This design was run with modified .lib files in place of the original ASAP7 PDK's. Gate delays, capacitances and power were changed (see the excerpt below), so these are not the results of the original ASAP7. The PDK's .lef, .gds and wire RC files are unchanged.

<file path="config.mk">
export PLATFORM = asap7
export DESIGN_NAME = rng_arbiter
export DESIGN_NICKNAME = d
export VERILOG_FILES = /design/src/rtl/rng_pkg.sv /design/src/rtl/rng_rr_pick.sv /design/src/rtl/rng_arbiter.sv
export SDC_FILE = /design/constraint.sdc
export NUM_CORES = 1
export LEC_CHECK = 0
export ABC_CLOCK_PERIOD_IN_PS = 335
export BUFFER_PORTS_ARGS = -buffer_cell BUFx2_ASAP7_75t_R
export CAP_MARGIN = 20
export CELL_PAD_IN_SITES_DETAIL_PLACEMENT = 0
export CELL_PAD_IN_SITES_GLOBAL_PLACEMENT = 2
export CORE_MARGIN = 1
export CORE_UTILIZATION = 32
export CORNER = WC
export DETAILED_ROUTE_END_ITERATION = 16
export GPL_TIMING_DRIVEN = 1
export HOLD_SLACK_MARGIN = 6.0
export PLACE_DENSITY_LB_ADDON = 0.12
export SLEW_MARGIN = 20
export SYNTH_ARGS = -nofsm -noshare
export SYNTH_HDL_FRONTEND = slang
export SYNTH_SLANG_ARGS = --single-unit
export TNS_END_PERCENT = 20
export WC_NLDM_LIB_FILES = /design/modified/asap7sc7p5t_AO_RVT_SS_nldm_211120.lib /design/modified/asap7sc7p5t_INVBUF_RVT_SS_nldm_220122.lib /design/modified/asap7sc7p5t_OA_RVT_SS_nldm_211120.lib /design/modified/asap7sc7p5t_SIMPLE_RVT_SS_nldm_211120.lib /design/modified/asap7sc7p5t_SEQ_RVT_SS_nldm_220123.lib
</file>
<file path="constraint.sdc">
# times in ps, capacitances in fF
create_clock -name CLK -period 335 [get_ports CLK]
set_input_delay 67 -clock CLK [delete_from_list [all_inputs] [get_ports CLK]]
set_output_delay 67 -clock CLK [all_outputs]
set_load 10 [all_outputs]
</file>
<file path="src/rtl/rng_pkg.sv">
// Shared types and helpers for the random-source arbiter.
package rng_pkg;

  typedef enum logic [1:0] {
    IDLE,
    FILL,
    DELIVER
  } arb_state_t;

  localparam int RNG_W_DEF = 2;

  function automatic int samples_per_word(input int out_w, input int rng_w);
    return out_w / rng_w;
  endfunction

endpackage

</file>
<file path="src/rtl/rng_rr_pick.sv">
// Combinational round-robin picker: first set request at or above ptr, wrapping.
module rng_rr_pick #(
  parameter int NUM_REQ = 4,
  parameter int IDX_W   = 2
) (
  input  logic [NUM_REQ-1:0] req,
  input  logic [IDX_W-1:0]   ptr,
  output logic               valid,
  output logic [IDX_W-1:0]   winner
);

  logic [2*NUM_REQ-1:0] dbl;
  logic [NUM_REQ-1:0]   rot;
  int                   sum;

  // Rotating the doubled vector puts the pointer's requester at bit 0.
  always_comb begin
    dbl    = {req, req};
    rot    = NUM_REQ'(dbl >> ptr);
    valid  = |req;
    winner = '0;
    sum    = 0;
    for (int i = NUM_REQ - 1; i >= 0; i--) begin
      if (rot[i]) begin
        sum = int'(ptr) + i;
        if (sum >= NUM_REQ) begin
          sum = sum - NUM_REQ;
        end
        winner = IDX_W'(sum);
      end
    end
  end

endmodule

</file>
<file path="src/rtl/rng_arbiter.sv">
// Round-robin arbiter that packs consecutive random-source samples into a
// wide word for one requester at a time and acknowledges with a 1-cycle pulse.
module rng_arbiter
  import rng_pkg::*;
#(
  parameter  int NUM_REQ = 4,
  parameter  int RNG_W   = RNG_W_DEF,
  parameter  int OUT_W   = 8,
  localparam int IDX_W   = (NUM_REQ > 1) ? $clog2(NUM_REQ) : 1
) (
  input  logic               CLK,
  input  logic               RST,
  input  logic [RNG_W-1:0]   RNG_IN,
  input  logic [NUM_REQ-1:0] REQ,
  output logic [NUM_REQ-1:0] ACK,
  output logic [OUT_W-1:0]   RAND_OUT,
  output logic [IDX_W-1:0]   GRANT_ID,
  output logic               BUSY
);

  localparam int S     = samples_per_word(OUT_W, RNG_W);
  localparam int CNT_W = (S > 1) ? $clog2(S) : 1;

  if (OUT_W < RNG_W || (OUT_W % RNG_W) != 0) begin : g_bad_width
    $fatal(1, "rng_arbiter: OUT_W must be a non-zero multiple of RNG_W");
  end
  if (NUM_REQ < 1 || NUM_REQ > 8) begin : g_bad_num_req
    $fatal(1, "rng_arbiter: NUM_REQ must be in 1..8");
  end

  arb_state_t         state_q, state_d;
  logic [OUT_W-1:0]   acc_q, acc_d;
  logic [CNT_W-1:0]   cnt_q, cnt_d;
  logic [IDX_W-1:0]   ptr_q, ptr_d;
  logic [IDX_W-1:0]   grant_q, grant_d;
  logic [OUT_W-1:0]   rand_q, rand_d;
  logic [NUM_REQ-1:0] ack_q, ack_d;
  logic [OUT_W-1:0]   acc_shift;
  logic               pick_valid;
  logic [IDX_W-1:0]   pick_idx;

  rng_rr_pick #(
    .NUM_REQ(NUM_REQ),
    .IDX_W  (IDX_W)
  ) u_pick (
    .req   (REQ),
    .ptr   (ptr_q),
    .valid (pick_valid),
    .winner(pick_idx)
  );

  always_comb begin
    state_d   = state_q;
    acc_d     = acc_q;
    cnt_d     = cnt_q;
    ptr_d     = ptr_q;
    grant_d   = grant_q;
    rand_d    = rand_q;
    ack_d     = '0;
    acc_shift = OUT_W'({acc_q, RNG_IN});
    case (state_q)
      IDLE: begin
        if (pick_valid) begin
          grant_d = pick_idx;
          acc_d   = '0;
          cnt_d   = '0;
          state_d = FILL;
        end
      end
      FILL: begin
        // A withdrawn request abandons the word; pointer and RAND_OUT untouched.
        if (!REQ[grant_q]) begin
          state_d = IDLE;
        end else begin
          acc_d = acc_shift;
          cnt_d = cnt_q + 1'b1;
          // Word and ACK are registered on the last sample so both appear
          // together during the DELIVER cycle.
          if (cnt_q == CNT_W'(S - 1)) begin
            rand_d         = acc_shift;
            ack_d[grant_q] = 1'b1;
            ptr_d          = (grant_q == IDX_W'(NUM_REQ - 1)) ? '0 : grant_q + 1'b1;
            state_d        = DELIVER;
          end
        end
      end
      DELIVER: begin
        state_d = IDLE;
      end
      default: begin
        state_d = IDLE;
      end
    endcase
  end

  always_ff @(posedge CLK) begin
    if (RST) begin
      state_q <= IDLE;
      acc_q   <= '0;
      cnt_q   <= '0;
      ptr_q   <= '0;
      grant_q <= '0;
      rand_q  <= '0;
      ack_q   <= '0;
    end else begin
      state_q <= state_d;
      acc_q   <= acc_d;
      cnt_q   <= cnt_d;
      ptr_q   <= ptr_d;
      grant_q <= grant_d;
      rand_q  <= rand_d;
      ack_q   <= ack_d;
    end
  end

  assign ACK      = ack_q;
  assign RAND_OUT = rand_q;
  assign GRANT_ID = grant_q;
  assign BUSY     = (state_q != IDLE);

endmodule

</file>
<file path="asap7_excerpts/config.mk">
# From asap7/config.mk (excerpt)
# The design's config.mk overrides what is set with ?=.
export DONT_USE_CELLS          = *x1p*_ASAP7* *xp*_ASAP7*
export DONT_USE_CELLS          += SDF* ICG*
export MIN_ROUTING_LAYER       ?= M2
export MIN_CLK_ROUTING_LAYER   ?= M4
export MAX_ROUTING_LAYER       ?= M7
</file>
<file path="asap7_excerpts/tech.lef">
# From asap7/lef/asap7_tech_1x_201209.lef (excerpt)
LAYER M1
  TYPE ROUTING ;
  DIRECTION VERTICAL ;
  PITCH 0.036 ;
  WIDTH 0.018 ;
END M1
LAYER M2
  TYPE ROUTING ;
  DIRECTION HORIZONTAL ;
  WIDTH 0.018 ;
  PITCH 0.045 0.036 ;
END M2
LAYER M3
  TYPE ROUTING ;
  DIRECTION VERTICAL ;
  PITCH 0.036 ;
  WIDTH 0.018 ;
END M3
LAYER M4
  TYPE ROUTING ;
  DIRECTION HORIZONTAL ;
  PITCH 0.048 ;
  WIDTH 0.024 ;
END M4
LAYER M5
  TYPE ROUTING ;
  DIRECTION VERTICAL ;
  PITCH 0.048 ;
  WIDTH 0.024 ;
END M5
LAYER M6
  TYPE ROUTING ;
  DIRECTION HORIZONTAL ;
  PITCH 0.064 ;
  WIDTH 0.032 ;
END M6
LAYER M7
  TYPE ROUTING ;
  DIRECTION VERTICAL ;
  PITCH 0.064 ;
  WIDTH 0.032 ;
  TYPE ROUTING ;
  DIRECTION VERTICAL ;
END M7
# From asap7/lef/asap7sc7p5t_28_R_1x_220121a.lef (excerpt)
SITE asap7sc7p5t
  CLASS CORE ;
  SIZE 0.054 BY 0.270 ;
END asap7sc7p5t
</file>
<file path="asap7_excerpts/setRC.tcl">
# From asap7/setRC.tcl (excerpt)
# Resistance in kohm and capacitance in fF, per um of wire. Final timing uses extracted values instead.
set_layer_rc -layer M2 -resistance 4.62311E-02 -capacitance 1.84542E-01
set_layer_rc -layer M3 -resistance 3.63251E-02 -capacitance 1.53955E-01
set_layer_rc -layer M4 -resistance 2.03083E-02 -capacitance 1.89434E-01
set_layer_rc -layer M5 -resistance 1.93005E-02 -capacitance 1.71593E-01
set_layer_rc -layer M6 -resistance 1.18619E-02 -capacitance 1.76146E-01
set_layer_rc -layer M7 -resistance 1.25311E-02 -capacitance 1.47030E-01
set_wire_rc -signal -resistance 3.23151E-02 -capacitance 1.73323E-01
set_wire_rc -clock -resistance 5.13971E-02 -capacitance 1.44549E-01
</file>
<file path="asap7_excerpts/modified/cells.lib">
/* modified .lib (not the original values) */
/* An excerpt, not the whole library; the values are the modified ones that the flow read. It holds,
   for a selection of cell families, the type with the most instances after synthesis (run 1). Some
   cells of the worst setup path after layout (run 1) are included. Delay tables are given for some
   arcs of that path, cut to the rows and columns near its slews and loads. Where several tables fit
   an arc's edges, the slowest sets its delay; tables that set no delay on this path are left out.
   Further tables are examples, with their first few index points only. All files have the units and
   conditions of the first. Everything else is left out. */
/* /design/modified/asap7sc7p5t_AO_RVT_SS_nldm_211120.lib (modified) */
library (asap7sc7p5t_AO_RVT_SS_nldm_211120) {
  delay_model : table_lookup;
  capacitive_load_unit (1,ff);
  leakage_power_unit : "1pW";
  time_unit : "1ps";
  voltage_unit : "1V";
  nom_voltage : 0.63;
  lu_table_template (delay_template_7x7_x1) {
    variable_1 : input_net_transition;
    variable_2 : total_output_net_capacitance;
  }
  cell (AO21x1_ASAP7_75t_R) {
    area : 0.08748;
    leakage_power () {
      value : 3925.1;
    }
    pin (Y) {
      direction : output;
      function : "(A1 * A2) + (B)";
      max_capacitance : 46.08;
    }
    pin (A1) {
      direction : input;
      capacitance : 0.643132;
      rise_capacitance : 0.643132;
      fall_capacitance : 0.633825;
    }
    pin (A2) {
      direction : input;
      capacitance : 0.660315;
      rise_capacitance : 0.660017;
      fall_capacitance : 0.660315;
    }
    pin (B) {
      direction : input;
      capacitance : 0.661426;
      rise_capacitance : 0.656676;
      fall_capacitance : 0.661426;
    }
  }
  cell (AO22x2_ASAP7_75t_R) {
    area : 0.1458;
    pin (Y) {
      direction : output;
      function : "(A1 * A2) + (B1 * B2)";
      max_capacitance : 92.16;
      timing () {
        related_pin : "A2";
        timing_sense : positive_unate;
        timing_type : combinational;
        when : "(A1 * !B1 * B2)";
        cell_fall (delay_template_7x7_x1) {
          index_1 ("10, 20");
          index_2 ("5.76, 11.52, 23.04");
          values ( \
            "55.2101, 70.582, 99.3698", \
            "57.6673, 73.0438, 101.837" \
          );
        }
      }
    }
    pin (A1) {
      direction : input;
      capacitance : 0.588542;
      rise_capacitance : 0.588542;
      fall_capacitance : 0.586638;
    }
    pin (A2) {
      direction : input;
      capacitance : 0.645985;
      rise_capacitance : 0.641489;
      fall_capacitance : 0.645985;
    }
    pin (B1) {
      direction : input;
      capacitance : 0.630396;
      rise_capacitance : 0.630396;
      fall_capacitance : 0.622496;
    }
    pin (B2) {
      direction : input;
      capacitance : 0.679389;
      rise_capacitance : 0.679389;
      fall_capacitance : 0.67904;
    }
  }
}
/* /design/modified/asap7sc7p5t_INVBUF_RVT_SS_nldm_220122.lib (modified) */
library (asap7sc7p5t_INVBUF_RVT_SS_nldm_211120) {
  lu_table_template (delay_template_7x7_x1) {
    variable_1 : input_net_transition;
    variable_2 : total_output_net_capacitance;
  }
  power_lut_template (power_template_7x7_x1) {
    variable_1 : input_transition_time;
    variable_2 : total_output_net_capacitance;
  }
  cell (BUFx3_ASAP7_75t_R) {
    area : 0.08748;
    leakage_power () {
      value : 5629.41;
    }
    pin (Y) {
      direction : output;
      function : "A";
      max_capacitance : 92.16;
    }
    pin (A) {
      direction : input;
      capacitance : 0.82279;
      rise_capacitance : 0.822718;
      fall_capacitance : 0.82279;
    }
  }
  cell (BUFx6f_ASAP7_75t_R) {
    area : 0.1458;
    pin (Y) {
      direction : output;
      function : "A";
      max_capacitance : 184.32;
      timing () {
        related_pin : "A";
        timing_sense : positive_unate;
        timing_type : combinational;
        cell_fall (delay_template_7x7_x1) {
          index_1 ("40, 80");
          index_2 ("5.76, 11.52");
          values ( \
            "38.7052, 44.2651", \
            "48.9895, 54.881" \
          );
        }
      }
    }
    pin (A) {
      direction : input;
      capacitance : 1.56694;
      rise_capacitance : 1.56694;
      fall_capacitance : 1.56523;
    }
  }
  cell (INVx1_ASAP7_75t_R) {
    area : 0.04374;
    leakage_power () {
      value : 1011.24;
    }
    pin (Y) {
      direction : output;
      function : "!A";
      max_capacitance : 46.08;
      timing () {
        related_pin : "A";
        timing_sense : negative_unate;
        timing_type : combinational;
        cell_rise (delay_template_7x7_x1) {
          index_1 ("5, 10");
          index_2 ("0.72, 1.44, 2.88");
          values ( \
            "6.7565, 9.94384, 16.2375", \
            "7.95974, 11.1691, 17.4699" \
          );
        }
      }
      internal_power () {
        related_pin : "A";
        rise_power (power_template_7x7_x1) {
          index_1 ("5, 10, 20");
          index_2 ("0.72, 1.44, 2.88");
          values ( \
            "0.128477, 0.13046, 0.13187", \
            "0.124804, 0.127631, 0.129293", \
            "0.120596, 0.122551, 0.124633" \
          );
        }
      }
    }
    pin (A) {
      direction : input;
      capacitance : 0.711882;
      rise_capacitance : 0.711882;
      fall_capacitance : 0.711078;
    }
  }
}
/* /design/modified/asap7sc7p5t_OA_RVT_SS_nldm_211120.lib (modified) */
library (asap7sc7p5t_OA_RVT_SS_nldm_211120) {
  lu_table_template (delay_template_7x7_x1) {
    variable_1 : input_net_transition;
    variable_2 : total_output_net_capacitance;
  }
  power_lut_template (power_template_7x7_x1) {
    variable_1 : input_transition_time;
    variable_2 : total_output_net_capacitance;
  }
  cell (OA211x2_ASAP7_75t_R) {
    area : 0.11664;
    leakage_power () {
      value : 3277.29;
    }
    pin (Y) {
      direction : output;
      function : "(A1 * B * C) + (A2 * B * C)";
      max_capacitance : 92.16;
      timing () {
        related_pin : "B";
        timing_sense : positive_unate;
        timing_type : combinational;
        when : "(A1 * A2 * C)";
        cell_fall (delay_template_7x7_x1) {
          index_1 ("10, 20");
          index_2 ("1.44, 2.88");
          values ( \
            "64.699, 72.1071", \
            "68.5101, 75.9151" \
          );
        }
      }
      internal_power () {
        related_pin : "C";
        when : "(!A1 * A2 * B)";
        rise_power (power_template_7x7_x1) {
          index_1 ("5, 10, 20");
          index_2 ("1.44, 2.88");
          values ( \
            "0.199002, 0.204217", \
            "0.198066, 0.203296", \
            "0.196418, 0.202064" \
          );
        }
      }
    }
    pin (A1) {
      direction : input;
      capacitance : 0.438942;
      rise_capacitance : 0.436552;
      fall_capacitance : 0.438942;
    }
    pin (A2) {
      direction : input;
      capacitance : 0.466961;
      rise_capacitance : 0.466961;
      fall_capacitance : 0.466524;
    }
    pin (B) {
      direction : input;
      capacitance : 0.353994;
      rise_capacitance : 0.353994;
      fall_capacitance : 0.349137;
    }
    pin (C) {
      direction : input;
      capacitance : 0.363901;
      rise_capacitance : 0.363901;
      fall_capacitance : 0.357221;
    }
  }
}
/* /design/modified/asap7sc7p5t_SIMPLE_RVT_SS_nldm_211120.lib (modified) */
library (asap7sc7p5t_SIMPLE_RVT_SS_nldm_211120) {
  lu_table_template (delay_template_7x7_x1) {
    variable_1 : input_net_transition;
    variable_2 : total_output_net_capacitance;
  }
  cell (AND2x2_ASAP7_75t_R) {
    area : 0.08748;
    pin (Y) {
      direction : output;
      function : "(A * B)";
      max_capacitance : 92.16;
      timing () {
        related_pin : "B";
        timing_sense : positive_unate;
        timing_type : combinational;
        cell_fall (delay_template_7x7_x1) {
          index_1 ("20, 40, 80, 160");
          index_2 ("1.44, 2.88");
          values ( \
            "23.9331, 27.2707", \
            "29.046, 32.3224", \
            "36.9564, 40.5337", \
            "47.8047, 51.6542" \
          );
        }
      }
    }
    pin (A) {
      direction : input;
      capacitance : 0.434071;
      rise_capacitance : 0.434071;
      fall_capacitance : 0.424039;
    }
    pin (B) {
      direction : input;
      capacitance : 0.475676;
      rise_capacitance : 0.475191;
      fall_capacitance : 0.475676;
    }
  }
  cell (AND3x1_ASAP7_75t_R) {
    area : 0.08748;
    leakage_power () {
      value : 2623.57;
    }
    pin (Y) {
      direction : output;
      function : "(A * B * C)";
      max_capacitance : 46.08;
    }
    pin (A) {
      direction : input;
      capacitance : 0.532208;
      rise_capacitance : 0.530635;
      fall_capacitance : 0.532208;
    }
    pin (B) {
      direction : input;
      capacitance : 0.495799;
      rise_capacitance : 0.495799;
      fall_capacitance : 0.486924;
    }
    pin (C) {
      direction : input;
      capacitance : 0.495033;
      rise_capacitance : 0.495033;
      fall_capacitance : 0.484443;
    }
  }
  cell (NAND2x1_ASAP7_75t_R) {
    area : 0.08748;
    leakage_power () {
      value : 2733.33;
    }
    pin (Y) {
      direction : output;
      function : "(!A) + (!B)";
      max_capacitance : 46.08;
      timing () {
        related_pin : "A";
        timing_sense : negative_unate;
        timing_type : combinational;
        cell_rise (delay_template_7x7_x1) {
          index_1 ("5, 10");
          index_2 ("0.72, 1.44");
          values ( \
            "14.6433, 19.2865", \
            "16.2518, 20.9348" \
          );
        }
      }
    }
    pin (A) {
      direction : input;
      capacitance : 0.906401;
      rise_capacitance : 0.906401;
      fall_capacitance : 0.874572;
    }
    pin (B) {
      direction : input;
      capacitance : 0.905955;
      rise_capacitance : 0.905865;
      fall_capacitance : 0.905955;
    }
  }
  cell (NOR2x1_ASAP7_75t_R) {
    area : 0.08748;
    leakage_power () {
      value : 2407.5;
    }
    pin (Y) {
      direction : output;
      function : "(!A * !B)";
      max_capacitance : 46.08;
      timing () {
        related_pin : "A";
        timing_sense : negative_unate;
        timing_type : combinational;
        cell_rise (delay_template_7x7_x1) {
          index_1 ("5, 10, 20");
          index_2 ("0.72, 1.44");
          values ( \
            "11.9924, 15.9915", \
            "13.396, 17.4248", \
            "15.8259, 19.8847" \
          );
        }
      }
    }
    pin (A) {
      direction : input;
      capacitance : 1.15645;
      rise_capacitance : 1.1231;
      fall_capacitance : 1.15645;
    }
    pin (B) {
      direction : input;
      capacitance : 1.17545;
      rise_capacitance : 1.17545;
      fall_capacitance : 1.17334;
    }
  }
  cell (OR3x1_ASAP7_75t_R) {
    area : 0.08748;
    leakage_power () {
      value : 3244.7;
    }
    pin (Y) {
      direction : output;
      function : "(A) + (B) + (C)";
      max_capacitance : 46.08;
      timing () {
        related_pin : "A";
        timing_sense : positive_unate;
        timing_type : combinational;
        cell_rise (delay_template_7x7_x1) {
          index_1 ("5, 10, 20");
          index_2 ("0.72, 1.44");
          values ( \
            "16.7482, 20.9911", \
            "18.2665, 22.5303", \
            "21.2945, 25.5356" \
          );
        }
      }
    }
    pin (A) {
      direction : input;
      capacitance : 0.774342;
      rise_capacitance : 0.774342;
      fall_capacitance : 0.773299;
    }
    pin (B) {
      direction : input;
      capacitance : 0.720373;
      rise_capacitance : 0.711076;
      fall_capacitance : 0.720373;
    }
    pin (C) {
      direction : input;
      capacitance : 0.721108;
      rise_capacitance : 0.708511;
      fall_capacitance : 0.721108;
    }
  }
  cell (XOR2x2_ASAP7_75t_R) {
    area : 0.16038;
    leakage_power () {
      value : 4377.73;
    }
    pin (Y) {
      direction : output;
      function : "(A * !B) + (!A * B)";
      max_capacitance : 92.16;
      timing () {
        related_pin : "A";
        timing_sense : positive_unate;
        timing_type : combinational;
        when : "!B";
        cell_rise (delay_template_7x7_x1) {
          index_1 ("5, 10");
          index_2 ("1.44, 2.88, 5.76");
          values ( \
            "27.5371, 32.6269, 41.3966", \
            "28.7513, 33.8303, 42.5938" \
          );
        }
      }
    }
    pin (A) {
      direction : input;
      capacitance : 0.821837;
      rise_capacitance : 0.760002;
      fall_capacitance : 0.821837;
    }
    pin (B) {
      direction : input;
      capacitance : 0.874121;
      rise_capacitance : 0.874121;
      fall_capacitance : 0.866357;
    }
  }
}
/* /design/modified/asap7sc7p5t_SEQ_RVT_SS_nldm_220123.lib (modified) */
library (asap7sc7p5t_SEQ_RVT_SS_nldm_220123) {
  lu_table_template (delay_template_7x7) {
    variable_1 : input_net_transition;
    variable_2 : total_output_net_capacitance;
  }
  power_lut_template (passive_power_template_7x1) {
    variable_1 : input_transition_time;
  }
  cell (DFFHQNx1_ASAP7_75t_R) {
    area : 0.2916;
    leakage_power () {
      value : 5887.21;
    }
    pin (QN) {
      direction : output;
      function : "IQN";
      max_capacitance : 46.08;
      timing () {
        related_pin : "CLK";
        timing_sense : non_unate;
        timing_type : rising_edge;
        cell_fall (delay_template_7x7) {
          index_1 ("20, 40, 80");
          index_2 ("1.44, 2.88, 5.76");
          values ( \
            "68.6235, 79.4811, 95.2948", \
            "74.2904, 85.1505, 100.967", \
            "83.1137, 93.9693, 109.784" \
          );
        }
      }
    }
    pin (CLK) {
      direction : input;
      capacitance : 0.504701;
      rise_capacitance : 0.504621;
      fall_capacitance : 0.504701;
      internal_power () {
        when : "(!D * !QN)";
        fall_power (passive_power_template_7x1) {
          index_1 ("5, 10");
          values ( \
            "0.82137, 0.817542" \
          );
        }
      }
    }
    pin (D) {
      direction : input;
      capacitance : 0.59294;
      rise_capacitance : 0.59294;
      fall_capacitance : 0.586082;
    }
    ff (IQN,IQNN) {
      clocked_on : "CLK";
      next_state : "!D";
    }
  }
}
</file>
(results with the modified .lib)
**After elaboration in Yosys (flattened, before gate mapping)**

Index checks and enable logic that the tools add are counted.

- Input bits: 8
- Output and inout port bits: 15
- Bits in registers: 26

- Multiplexer cells: 23
- Add/subtract/negate cells: 9
- Bitwise operators: 3
- $lt $le $gt $ge: 6
- Equal/unequal tests: 6
- Shifts and indexed selects: 1
- Reductions and logical operators: 10

Operators by type and width:

| cell | number |
|---|---|
| $mux 2 | 14 |
| $mux 6 | 2 |
| $pmux 6 s2 | 1 |
| $ge 3x3->1 const B | 3 |
| $pmux 2 s2 | 2 |
| $reduce_or 4->1 | 2 |
| $shr 8x2->4 | 1 |
| $sub 2x1->2 const B | 4 |
| $add 2x2->3 const B | 2 |
| $reduce_and 3->1 | 2 |
| $add 2x1->2 const B | 2 |
| $eq 2x2->1 const B | 2 |
| $ne 2x2->1 const B | 2 |
| $reduce_and 2->1 | 2 |
| $reduce_bool 2->1 | 2 |
| $add 2x1->3 const B | 1 |
| $ge 2x3->1 const B | 1 |
| $lt 2x3->1 const B | 1 |
| $ne 3x3->1 const B | 1 |
| $not 1->1 | 3 |
| $bmux 1 s2 | 1 |
| $demux 1 s2 | 1 |
| $eq 2x1->1 const B | 1 |
| $ge 2x1->1 const B | 1 |
| other kinds (3) | 4 |

**Depth between registers and ports, before layout**

Gate-level depths: netlist (run 1).

- Word-level depth: 7
- Gate-level depth with buffers: 7

**Cells and area by module**

From an unflattened synthesis (run 1), not the netlist that was laid out.

- Cell total of the unflattened synthesis: 157
- Area, all modules: 18.764 um2

By module, submodules not included:

| module | times used | cells an instance | sequential area each (um2) | area an instance (um2) |
|---|---|---|---|---|
| rng_arbiter | 1 | 142 | 7.582 | 17.423 |
| rng_rr_pick | 1 | 15 | 0.000 | 1.341 |

**Worst setup path before layout (run 1)**

No wires, ideal clock.

- Path type: register to register
- Start: register grant_q[0] (netlist: GRANT_ID[0])
- End: register ptr_q[1]
- Setup time: 22.8 ps
- Cell stages (with the launch flop): 8
- Path slack: -52.2 ps
- Data arrival time: 364.5 ps
- Buffers on the path: 2
- Clock period less this slack: 387.2 ps
- Data required time: 312.2 ps
- Cells stage by stage: DFFHQNx1 -> INVx1 -> AND3x1 -> AO22x2 -> BUFx6f -> AO21x1 -> OA211x2 -> BUFx3

- Longest elaborated chain between the ends: 3
- Elaborated cells on any way between the ends: 6
- Classes of those cells: add/sub: 1; eq/ne: 1; mux: 3; reduce/logical: 1

RTL lines:

| element | RTL line | RTL |
|---|---|---|
| from (decl) | rng_arbiter.sv:35 | `logic [IDX_W-1:0] grant_q, grant_d;` |
| from (signal assigned) | rng_arbiter.sv:110 | `grant_q <= grant_d;` |
| $bmux 1 s2 | rng_arbiter.sv:72 | `if (!REQ[grant_q]) begin` |
| $mux 1 (not written as such) | rng_arbiter.sv:72 |  |
| $reduce_and 3->1 (no line) | n/a |  |
| to (signal assigned) | rng_arbiter.sv:109 | `ptr_q <= ptr_d;` |
| to (decl) | rng_arbiter.sv:34 | `logic [IDX_W-1:0] ptr_q, ptr_d;` |

Parallel ways exist; a longest one is shown, timed or not. The select of a mux whose other input is x is not followed.
A chain may end at the register's enable or synchronous reset.

**Worst setup path in the final report (run 1)**

- Start: register grant_q[1] (netlist: GRANT_ID[1])
- End: register rand_q[6] (netlist: RAND_OUT[6])

- Longest elaborated chain between the ends: 3

RTL lines:

| element | RTL line | RTL |
|---|---|---|
| $bmux 1 s2 | rng_arbiter.sv:72 |  |
| $mux 1 (not written as such) | rng_arbiter.sv:72 |  |
| $reduce_and 3->1 (no line) | n/a |  |
| to (signal assigned) | rng_arbiter.sv:111 | `rand_q <= rand_d;` |
| to (decl) | rng_arbiter.sv:36 | `logic [OUT_W-1:0] rand_q, rand_d;` |

No other way between the ends. The select of a mux whose other input is x is not followed.

**The excerpt's cells in the synthesized netlist (run 1)**

Cells by type:

| library cell | number | area (um2) |
|---|---|---|
| INVx1 | 28 | 1.225 |
| DFFHQNx1 | 26 | 7.582 |
| OA211x2 | 15 | 1.750 |
| AO21x1 | 13 | 1.137 |
| AND3x1 | 9 | 0.787 |
| BUFx3 | 9 | 0.787 |
| NOR2x1 | 8 | 0.700 |
| OR3x1 | 4 | 0.350 |
| AND2x2 | 2 | 0.175 |
| NAND2x1 | 2 | 0.175 |
| XOR2x2 | 1 | 0.160 |
| AO22x2 | 1 | 0.146 |
| BUFx6f | 1 | 0.146 |
| other types (10) | 28 | 2.901 |
| total | 147 | 18.021 |

**Cell delays on the worst setup path of the routed design (run 1)**

With extracted wires. A load is pins plus wire; the timer also models wire resistance, so a delay can differ from the table's value at that load.

- Path type: register to register
- Clock arrival at the launching flip-flop: 80.8 ps

Arc by arc:

| library cell | pins | edges | wire delay to the input (ps) | input transition (ps) | fanout | load (fF) | arc delay (ps) | output arrival (ps) |
|---|---|---|---|---|---|---|---|---|
| DFFHQNx1 | CLK -> QN | rise -> fall | 0.0 | 78.1 | 4 | 3.96 | 99.3 | 180.1 |
| AND2x2 | B -> Y | fall -> fall | 0.2 | 55.7 | 1 | 0.73 | 30.5 | 210.8 |
| AO21x1 | B -> Y | fall -> fall | 0.0 | 9.2 | 1 | 0.76 | 32.9 | 243.8 |
| AO22x2 | A2 -> Y | fall -> fall | 0.1 | 16.2 | 4 | 6.21 | 57.4 | 301.3 |
| BUFx6f | A -> Y | fall -> fall | 0.9 | 43.6 | 5 | 6.27 | 39.7 | 341.9 |
| AO21x1 | A1 -> Y | fall -> fall | 1.4 | 19.5 | 1 | 0.46 | 32.4 | 375.7 |
| OA211x2 | B -> Y | fall -> fall | 0.0 | 12.7 | 1 | 0.63 | 61.5 | 437.3 |

- Data arrival time: 437.4 ps
- Data required time: 414.1 ps
- Path slack: -23.3 ps

(results with the modified .lib)
==> flow_summary_export.csv, run 1 <==
group,metric,value,unit
route,drtPass1Iterations,3,
power_and_ir_drop,power_density,9300,mW/mm^2
global_route,m2_usage,11.4,%
setup_path,path_delay_family,"compound AO/OA/AOI/OAI gates",
place,dp_hpwl,252,um
synthesis,synth_common_cells,"INVx1, DFFHQNx1, OA211x2",
power_and_ir_drop,p_clk_share,16.5,%
timing,slew_headroom,57.2,%
finish,nNetsFinal,184,
place,place_congestion,0.491,
timing,setup_violations,20,
clock_network,clk_pin_slew,78,ps
flow_run,max_cap_violations,0,
global_route,grtUsagem3,9.26,%
timing,final.period_utilization,107,%
route,drt-total-wl,357,um
route,ant_nets,0,
floorplan,core_area,54.3,sq um
timing,hold-worst-slack,17.9,ps
synthesis,ys_ff_latch,26,
power_and_ir_drop,ir_drop,0.00209,V
power_and_ir_drop,power_frac_seq,65.8,%
synthesis,synth_top_area_cell,"DFFHQNx1",
clock_network,clock_path_buffers,2,
synthesis,yosys_warnings,1,
timing,max_slew.worst_pin.slew,137,ps
setup_path,slowest_stage,"DFFHQNx1",
setup_path,critical_path.startpoint_type,"flop",
synthesis,synth_area_leaders,"DFFHQNx1, OA211x2, INVx1",
setup_path,crit_top_cell,"AO21x1",
setup_path,required,414,ps
synthesis,syn_nets,155,
power_and_ir_drop,power.switching,0.0439,mW
finish,n_fill_cell,283,
setup_path,arrival,437,ps
power_and_ir_drop,power.internal,0.163,mW
finish,utilization,41.1,%
timing,rsz0062_at_grt,"yes",
floorplan,die_w,9.50,um
clock_network,root_buffer,"BUFx2",
timing,slew_violations,0,
finish,drive_above_1_share,42.3,%
floorplan,rows,27,
finish,syn_to_final_growth,23.9,%
clock_network,cts-htree-levels,1,
route,drc,0,
place,placed_area,21.2,sq um
global_route,m4_usage,1.47,%
synthesis,synth.distinct_cells,23,
floorplan,io_pins,23,
setup_path,worstPathCellList,"AND2x2 > AO21x1 > AO22x2 > BUFx6f > AO21x1 > OA211x2",
clock_network,cts_tree,"built",
route,drtIter0Drc,33,
clock_network,numCtsBuffers,3,
outcome,failed_checks,"negative setup slack",
floorplan,die_y,9.50,um
global_route,grt_usage,4.93,%
route,wl_per_cell,1.56,um
global_route,grt_first_pass_wirelength,564,um
synthesis,seq_area_frac_synth,42.1,%
synthesis,synth_top_area_share,42.1,%
synthesis,postSynthAreaPerCell,0.123,sq um
timing,final-hold-violation-count,0,
timing,max_freq,2.79,GHz
timing,fin_crit,358,ps
route,avgViaCountPerCell,5.94,
global_route,grt_max_degree,23,
synthesis,syn-cell-area,18.0,sq um
timing,setup_ws,-23.3,ps
floorplan,die_area,90.3,sq um
outcome,status,"finished with violations",
synthesis,syn_inst,147,
global_route,grt_pass1_vias,1260,
place,place_ws,-18.6,ps
global_route,overflow,0,
setup_path,crit_fanout,5,
clock_network,clock_latency,81,ps
finish,stdcell_area,22.3,sq um
floorplan,initial_core_util,33.2,%
min_path,hp-class,"primary input to flop",
clock_network,cts_sinks,26,
global_route,grt_most_used_layer,"M2",
power_and_ir_drop,leakagePower,568,nW
timing,fin_skew,10.1,ps
synthesis,synth_flop_cell,"DFFHQNx1",
synthesis,post-synth-top-count-cell,"INVx1",
clock_network,holdBufCountCts,0,
synthesis,async_flop_share,0,%
power_and_ir_drop,power_frac_comb,17.8,%
finish,n_antenna_cell,0,
place,port_buffers,22,
route,via_count,1360,
setup_path,worstSetupPathType,"flop to flop",
setup_path,cpPeakStageDelay,99,ps
setup_path,path_buf_inv,1,
power_and_ir_drop,swShare,21.1,%
setup_path,worst_setup_path_end_kind,"flop",
-- repair_timing --
item | 4_1_cts | 5_1_grt
pin swaps | 3 | 6
resized for setup | 14 | 8
setup buffers | 0 | 0
gates cloned | 1 | 1
setup endpoints to repair | 22 | 22
endpoints found under the hold margin | 0 | 0
-- cell usage in the layout (no fill, tap or decap), types with 4 or more instances in the layout --
| cell type | n |
|---|---|
| BUFx6f | 7 |
| INVx1 | 27 |
| OR3x1 | 4 |
| AND3x1 | 9 |
| AO21x1 | 13 |
| AO32x1 | 6 |
| NOR2x1 | 8 |
| OA211x2 | 15 |
| BUFx3 | 4 |
| OA21x2 | 4 |
| BUFx2 | 33 |
| DFFHQNx1 | 26 |
-- cells by family (layout without fill, tap and decap cells) --
group	Yosys count	in the layout	synth area share, %
simple gates	31	31	15.9
buf+inv	47	75	15.5
flops	26	26	42.1
xor+xnor	1	1	0.890
compound gates	42	42	25.6
-- state kept, by name, indices dropped and copies added (netlist names) --
| name | cells |
|---|---|
| acc_q | 6 |
| RAND_OUT | 8 |
| ACK | 4 |
| cnt_q | 2 |
| ptr_q | 2 |
| state_q | 2 |
| GRANT_ID | 2 |
-- path summary, 6_finish.rpt --
check                                 start          end  slack, ps  cells past startpoint
worst max-delay path            GRANT_ID[1]  RAND_OUT[6]        -23                      6
worst min-delay path              RNG_IN[0]     acc_q[0]         18                      2
worst max register to register  GRANT_ID[1]  RAND_OUT[6]        -23                      6
worst min register to register     acc_q[5]     acc_q[5]         85                      2
-- worst reg2reg max path, delay by kind of cell (launching register included) --
family | cells | stage delay (ps)
AO/OA/AOI/OAI | 4 | 186
buffers and inverters | 1 | 41
flip-flops | 1 | 99
AND/OR/NAND/NOR | 1 | 31
-- power by group through the flow --
stage	Combinational (mW)	Clock (mW)	Sequential, mW
final	0.0370	0.0342	0.137
after global placement	0.0315	0	0.142
after global routing	0.0384	0.0369	0.137
after detailed placement	0.0316	0	0.142
after CTS	0.0345	0.0353	0.137
after floorplan	0.0226	0	0.142
-- metal layers --
metal / wire, um / vias to the layer above
M7: 0 / -
M4: 24 / 17
M5: 15 / 0
M6: 0 / 0
M2: 154 / 731
M3: 162 / 66
M1: - / 546
-- per-stage QoR --
stage          power (mW)  cells  setup TNS [ps]
3_3_place_gp        0.174    223            -248
4_1_cts             0.206    228            -288
6_report            0.208    229            -303
5_1_grt             0.212    229            -464
2_1_floorplan       0.165    147            -668
3_5_place_dp        0.174    223            -283
-- layout make-up --
| type | instances | area [sq um] | area share (%) |
|---|---|---|---|
| Timing Repair Buffer | 42 | 3.82 | 17.1 |
| Clock buffer | 3 | 0.219 | 0.979 |
| Inverter | 29 | 1.31 | 5.87 |
| Multi-Input combinational cell | 74 | 7.76 | 34.7 |
| Tap cell | 54 | 1.57 | 7.05 |
| Clock inverter | 1 | 0.0729 | 0.326 |
| Sequential cell | 26 | 7.58 | 33.9 |
Power figures use the tool's default switching activity.
==> run 2: changes to the inputs <==
Settings changed: ABC_AREA from default to 1, CORE_UTILIZATION 32 to 33.
(results with the modified .lib)
==> run 2 against run 1 <==
The flow still finishes with violations (negative setup slack). Flip-flop and latch count unchanged. Hold slack worse by 6.2 ps. Fmax up 6.0%. Area after synthesis up 15%. Wire length up 4.2%. Clock power about the same. Die area up 8.7%. Combinational power up 11%. Power up 2.8%. Core utilization up 1.6 points. First-iteration DRC count down 61%. Setup slack better by 20 ps. Largest cell class unchanged.
==> flow_summary_export.csv, run 2 <==
group,metric,value,unit
clock_network,clock_path_buffers,2,
clock_network,root_buffer,"BUFx2",
finish,n_antenna_cell,0,
floorplan,rows,28,
route,avgViaCountPerCell,5.45,
flow_run,max_cap_violations,0,
timing,max_freq,2.96,GHz
finish,stdcell_area,25.3,sq um
finish,nNetsFinal,215,
synthesis,syn_nets,176,
place,place_congestion,0.513,
place,dp_hpwl,300,um
synthesis,synth_flop_cell,"DFFHQNx1",
global_route,grt_pass1_vias,1406,
setup_path,critical_path.startpoint_type,"flop",
outcome,status,"finished with violations",
setup_path,arrival,271,ps
route,wl_per_cell,1.42,um
global_route,grt_first_pass_wirelength,620,um
timing,fin_skew,11.7,ps
route,ant_nets,0,
timing,fin_crit,338,ps
setup_path,worst_setup_path_end_kind,"output pin",
timing,final-hold-violation-count,0,
clock_network,cts_sinks,26,
finish,drive_above_1_share,35.9,%
synthesis,yosys_warnings,1,
floorplan,die_y,9.91,um
clock_network,clock_latency,83,ps
finish,final_common_cell,"BUFx2",
synthesis,ys_ff_latch,26,
route,drtPass1Iterations,2,
finish,largest_reg_flops,8,
finish,layout_common_cells,"BUFx2, DFFHQNx1, AND3x1",
place,port_buffers,22,
route,via_count,1427,
min_path,hp-class,"primary input to flop",
clock_network,cts_tree,"built",
clock_network,cts-htree-levels,1,
clock_network,numCtsBuffers,3,
synthesis,synth_common_cells,"AND3x1, DFFHQNx1, INVx1",
floorplan,die_area,98.2,sq um
finish,n_fill_cell,324,
synthesis,syn-cell-area,20.6,sq um
timing,max_slew.worst_pin.slew,97.5,ps
synthesis,post-synth-top-count-cell,"AND3x1",
place,placed_area,24.5,sq um
power_and_ir_drop,leakagePower,621,nW
global_route,overflow,0,
setup_path,cpPeakStageDelay,108,ps
synthesis,seq_area_frac_synth,36.7,%
timing,final.period_utilization,101,%
setup_path,worstPathCellList,"INVx4 > BUFx3 > BUFx6f",
synthesis,async_flop_share,0,%
setup_path,slowest_stage,"DFFHQNx1",
power_and_ir_drop,power_density,8450,mW/mm^2
synthesis,synth_top_area_cell,"DFFHQNx1",
synthesis,synth_area_leaders,"DFFHQNx1, AND3x1, AOI211x1",
route,drtIter0Drc,13,
timing,slew_violations,0,
timing,hold-worst-slack,11.7,ps
route,drt-total-wl,372,um
setup_path,crit_fanout,5,
setup_path,worstSetupPathType,"flop to output pin",
finish,syn_to_final_growth,22.4,%
synthesis,synth_top_area_share,36.7,%
place,place_ws,3.94,ps
timing,rsz0062_at_grt,"yes",
global_route,grt_max_degree,16,
setup_path,required,268,ps
synthesis,syn_inst,168,
route,drc,0,
floorplan,core_area,59.2,sq um
power_and_ir_drop,ir_drop,0.00188,V
clock_network,clk_pin_slew,81,ps
outcome,failed_checks,"negative setup slack",
floorplan,initial_core_util,34.9,%
synthesis,postSynthAreaPerCell,0.123,sq um
floorplan,die_w,9.91,um
timing,setup_ws,-3.09,ps
synthesis,synth.distinct_cells,23,
global_route,grt_usage,4.81,%
floorplan,io_pins,23,
finish,utilization,42.7,%
timing,setup_violations,5,
timing,slew_headroom,69.5,%
## run 2: cell types whose count changed in the layout (fill, tap and decap cells not counted), sizes merged, moves of 6 or more
cell    change
AOI211      +7
NAND2      +14
AND2       +13
OAI21       +6
OA211      -15
AOI21       +6
AO21        -6
AND3       +18
AO32        -6
## run 2: layer usage
metal  routed length (um)  GRT usage (%)  share of wire (%)
M3                    175           9.56                 47
M7                      0              0                  0
M6                      0              0                  0
M4                     24           1.53                6.5
M2                    160           10.8                 43
M5                     11           1.42                3.0
## run 2: cells by family after synthesis
logic type / count (synthesis) / share of synthesized area, %
compound gates: 31 / 18.9
xor+xnor: 2 / 1.55
buf+inv: 33 / 9.53
flops: 26 / 36.7
simple gates: 76 / 33.3
## run 2: area by class of cell
cell class	count	area, sq um	area share [%]
Clock buffer	3	0.219	0.866
Clock inverter	1	0.0729	0.289
Inverter	26	1.21	4.79
Multi-Input combinational cell	109	11.2	44.4
Sequential cell	26	7.58	30.0
Tap cell	56	1.63	6.46
Timing Repair Buffer	41	3.32	13.2
## run 2: path summary, 6_finish.rpt
kind | from | cells past startpoint | endpoint | slack, ps
min reg2reg | acc_q[0] | 2 | RAND_OUT[2] | 76
max reg2reg | GRANT_ID[0] | 8 | acc_q[4] | -2
min | RST | 2 | ptr_q[1] | 12
max | GRANT_ID[0] | 3 | GRANT_ID[0] | -3
## run 2: worst max-delay path: cells and delay by family (launching register included)
family	cells	cell delay (ps)
DFF	1	108
buffers and inverters	3	82
## run 2: per-stage QoR
stage / setup TNS [ps] / cells / power [mW]
after global routing: -163 / 262 / 0.218
final: -7.36 / 262 / 0.214
after CTS: -50.3 / 260 / 0.215
after global placement: 0 / 254 / 0.183
after floorplan: -48.6 / 168 / 0.175
after detailed placement: 0 / 254 / 0.183
## run 2: what timing repair did
| action | in CTS | in global routing |
|---|---|---|
| setup buffers | 2 | 2 |
| pin swaps | 2 | 4 |
| endpoints found under the setup margin | 9 | 19 |
| hold buffers | 0 | 0 |
| endpoints found under the hold margin | 0 | 0 |
| gates resized for setup | 4 | 3 |
## run 2: power by group
group | internal, mW | switching [mW]
sequential | 0.136 | 0.00234
combinational | 0.0200 | 0.0205
clock | 0.00940 | 0.0251
total | 0.165 | 0.0479
==> run 3: changes to the inputs <==
Settings changed: CELL_PAD_IN_SITES_DETAIL_PLACEMENT 0 to default, CELL_PAD_IN_SITES_GLOBAL_PLACEMENT 2 to default, CORE_UTILIZATION 33 to 45.
(results with the modified .lib)
==> run 3 against run 2 <==
The flow still finishes with violations (negative setup slack). Global-route usage grew 1.4 points. First-iteration DRC count grew 120%. Flip-flop and latch count is the same. Hold slack gained 10 ps. Combinational power grew 3%. Fmax grew 0.37%.
==> flow_summary_export.csv, run 3 (synthesis results as in run 2) <==
group,metric,value,unit
clock_network,clock_path_buffers,2,
timing,hold-worst-slack,22.1,ps
route,dr_wl_m3,185,um
route,via_count,1440,
power_and_ir_drop,power_frac_seq,62.9,%
finish,utilization,57.9,%
finish,final_common_cell,"BUFx2",
route,wl_m2,137,um
timing,slew_headroom,72.0,%
setup_path,critical_path.startpoint_type,"flop",
setup_path,arrival,395,ps
setup_path,crit_fanout,6,
power_and_ir_drop,power.internal,0.173,mW
timing,max_freq,2.97,GHz
power_and_ir_drop,total_power,0.220,mW
place,placed_area,24.0,sq um
power_and_ir_drop,p_clk_share,17.9,%
place,placed_cells,243,
floorplan,die_area,77.0,sq um
finish,stdcell_area,25.1,sq um
floorplan,rows,24,
setup_path,required,393,ps
route,drt-total-wl,358,um
route,avgViaCountPerCell,5.69,
route,drc,0,
finish,n_fill_cell,256,
finish,layout_common_cells,"BUFx2, AND3x1, DFFHQNx1",
clock_network,clock_latency,78,ps
place,dp_hpwl,294,um
global_route,grt_usage,6.20,%
clock_network,numCtsBuffers,3,
finish,n_antenna_cell,0,
route,wl_per_cell,1.42,um
floorplan,io_pins,23,
global_route,overflow,0,
finish,syn_to_final_growth,21.8,%
clock_network,cts_sinks,26,
outcome,status,"finished with violations",
global_route,grt_first_pass_wirelength,617,um
power_and_ir_drop,leakagePower,630,nW
timing,fin_crit,337,ps
timing,rsz0062_at_grt,"yes",
setup_path,worst_setup_path_end_kind,"flop",
place,place_ws,-1.23,ps
timing,max_slew.worst_pin.slew,89.5,ps
clock_network,cts_tree,"built",
clock_network,root_buffer,"BUFx2",
floorplan,core_area,43.4,sq um
floorplan,initial_core_util,47.6,%
finish,nNetsFinal,214,
outcome,failed_checks,"negative setup slack",
power_and_ir_drop,swShare,21.1,%
global_route,grt_pass1_vias,1439,
power_and_ir_drop,power_frac_comb,19.2,%
timing,fin_skew,8.42,ps
power_and_ir_drop,power.switching,0.0462,mW
place,place_congestion,0.507,
finish,drive_above_1_share,35.1,%
floorplan,die_y,8.77,um
place,port_buffers,22,
timing,final.period_utilization,101,%
global_route,grt_max_degree,15,
timing,slew_violations,0,
power_and_ir_drop,ir_drop,0.00189,V
clock_network,clk_pin_slew,71,ps
clock_network,cts-htree-levels,1,
route,ant_nets,0,
setup_path,worstSetupPathType,"flop to flop",
finish,largest_reg_flops,8,
timing,setup_ws,-1.83,ps
floorplan,die_w,8.77,um
route,drtPass1Iterations,2,
min_path,hp-class,"primary input to flop",
finish,finalNonFillerCells,253,
power_and_ir_drop,power_density,8730,mW/mm^2
route,drtIter0Drc,28,
flow_run,max_cap_violations,0,
route,m4_length,20,um
timing,finalSetupTns,-3.01,ps
timing,setup_violations,2,
timing,final-hold-violation-count,0,
==> run 3: power groups by stage <==
stage / Clock (mW) / Sequential (mW) / Combinational, mW
floorplan: 0 / 0.144 / 0.0312
global placement: 0 / 0.144 / 0.0382
detailed placement: 0 / 0.144 / 0.0385
CTS: 0.0401 / 0.138 / 0.0415
global route: 0.0427 / 0.138 / 0.0436
finish: 0.0394 / 0.138 / 0.0421
==> run 3: area by class of cell <==
class	instances	area, sq um	area share, %
clock buffers	4	0.394	1.57
inverters	26	1.21	4.81
multi-input cells	109	11.2	44.6
flip-flops and latches	26	7.58	30.2
well taps	48	1.40	5.57
repair buffers	40	3.34	13.3
==> run 3: timing repair <==
item / 4_1_cts / 5_1_grt
pin swaps: 2 / 2
setup buffers: 4 / 2
hold buffers: 0 / 0
setup endpoints to repair: 12 / 14
gates resized for setup: 8 / 1
==> run 3: final timing paths <==
check | from | endpoint | slack [ps] | cells after the start
worst max register to register | GRANT_ID[0] | acc_q[2] | -2 | 8
worst min-delay path | RNG_IN[0] | RAND_OUT[0] | 22 | 3
worst min register to register | RAND_OUT[4] | RAND_OUT[4] | 79 | 1
worst max-delay path | GRANT_ID[0] | acc_q[2] | -2 | 8
==> run 3: per-layer routing <==
layer  up-vias  global-route usage [%]  share of wire (%)
M1         616                       -                  -
M2         745                    13.1                 38
M3          63                    13.1                 52
M4          16                    1.72                5.6
M5           0                    1.91                3.9
M6           0                       0                  0
M7           -                       0                  0
==> run 3: critical path: stages, from the launching register on <==
cell      delay (ps)
DFFHQNx1         103
INVx4             15
AND3x1            21
NOR2x1            21
NAND2x2           21
AND2x6            30
BUFx2             40
OR3x1             44
AOI21x1           19
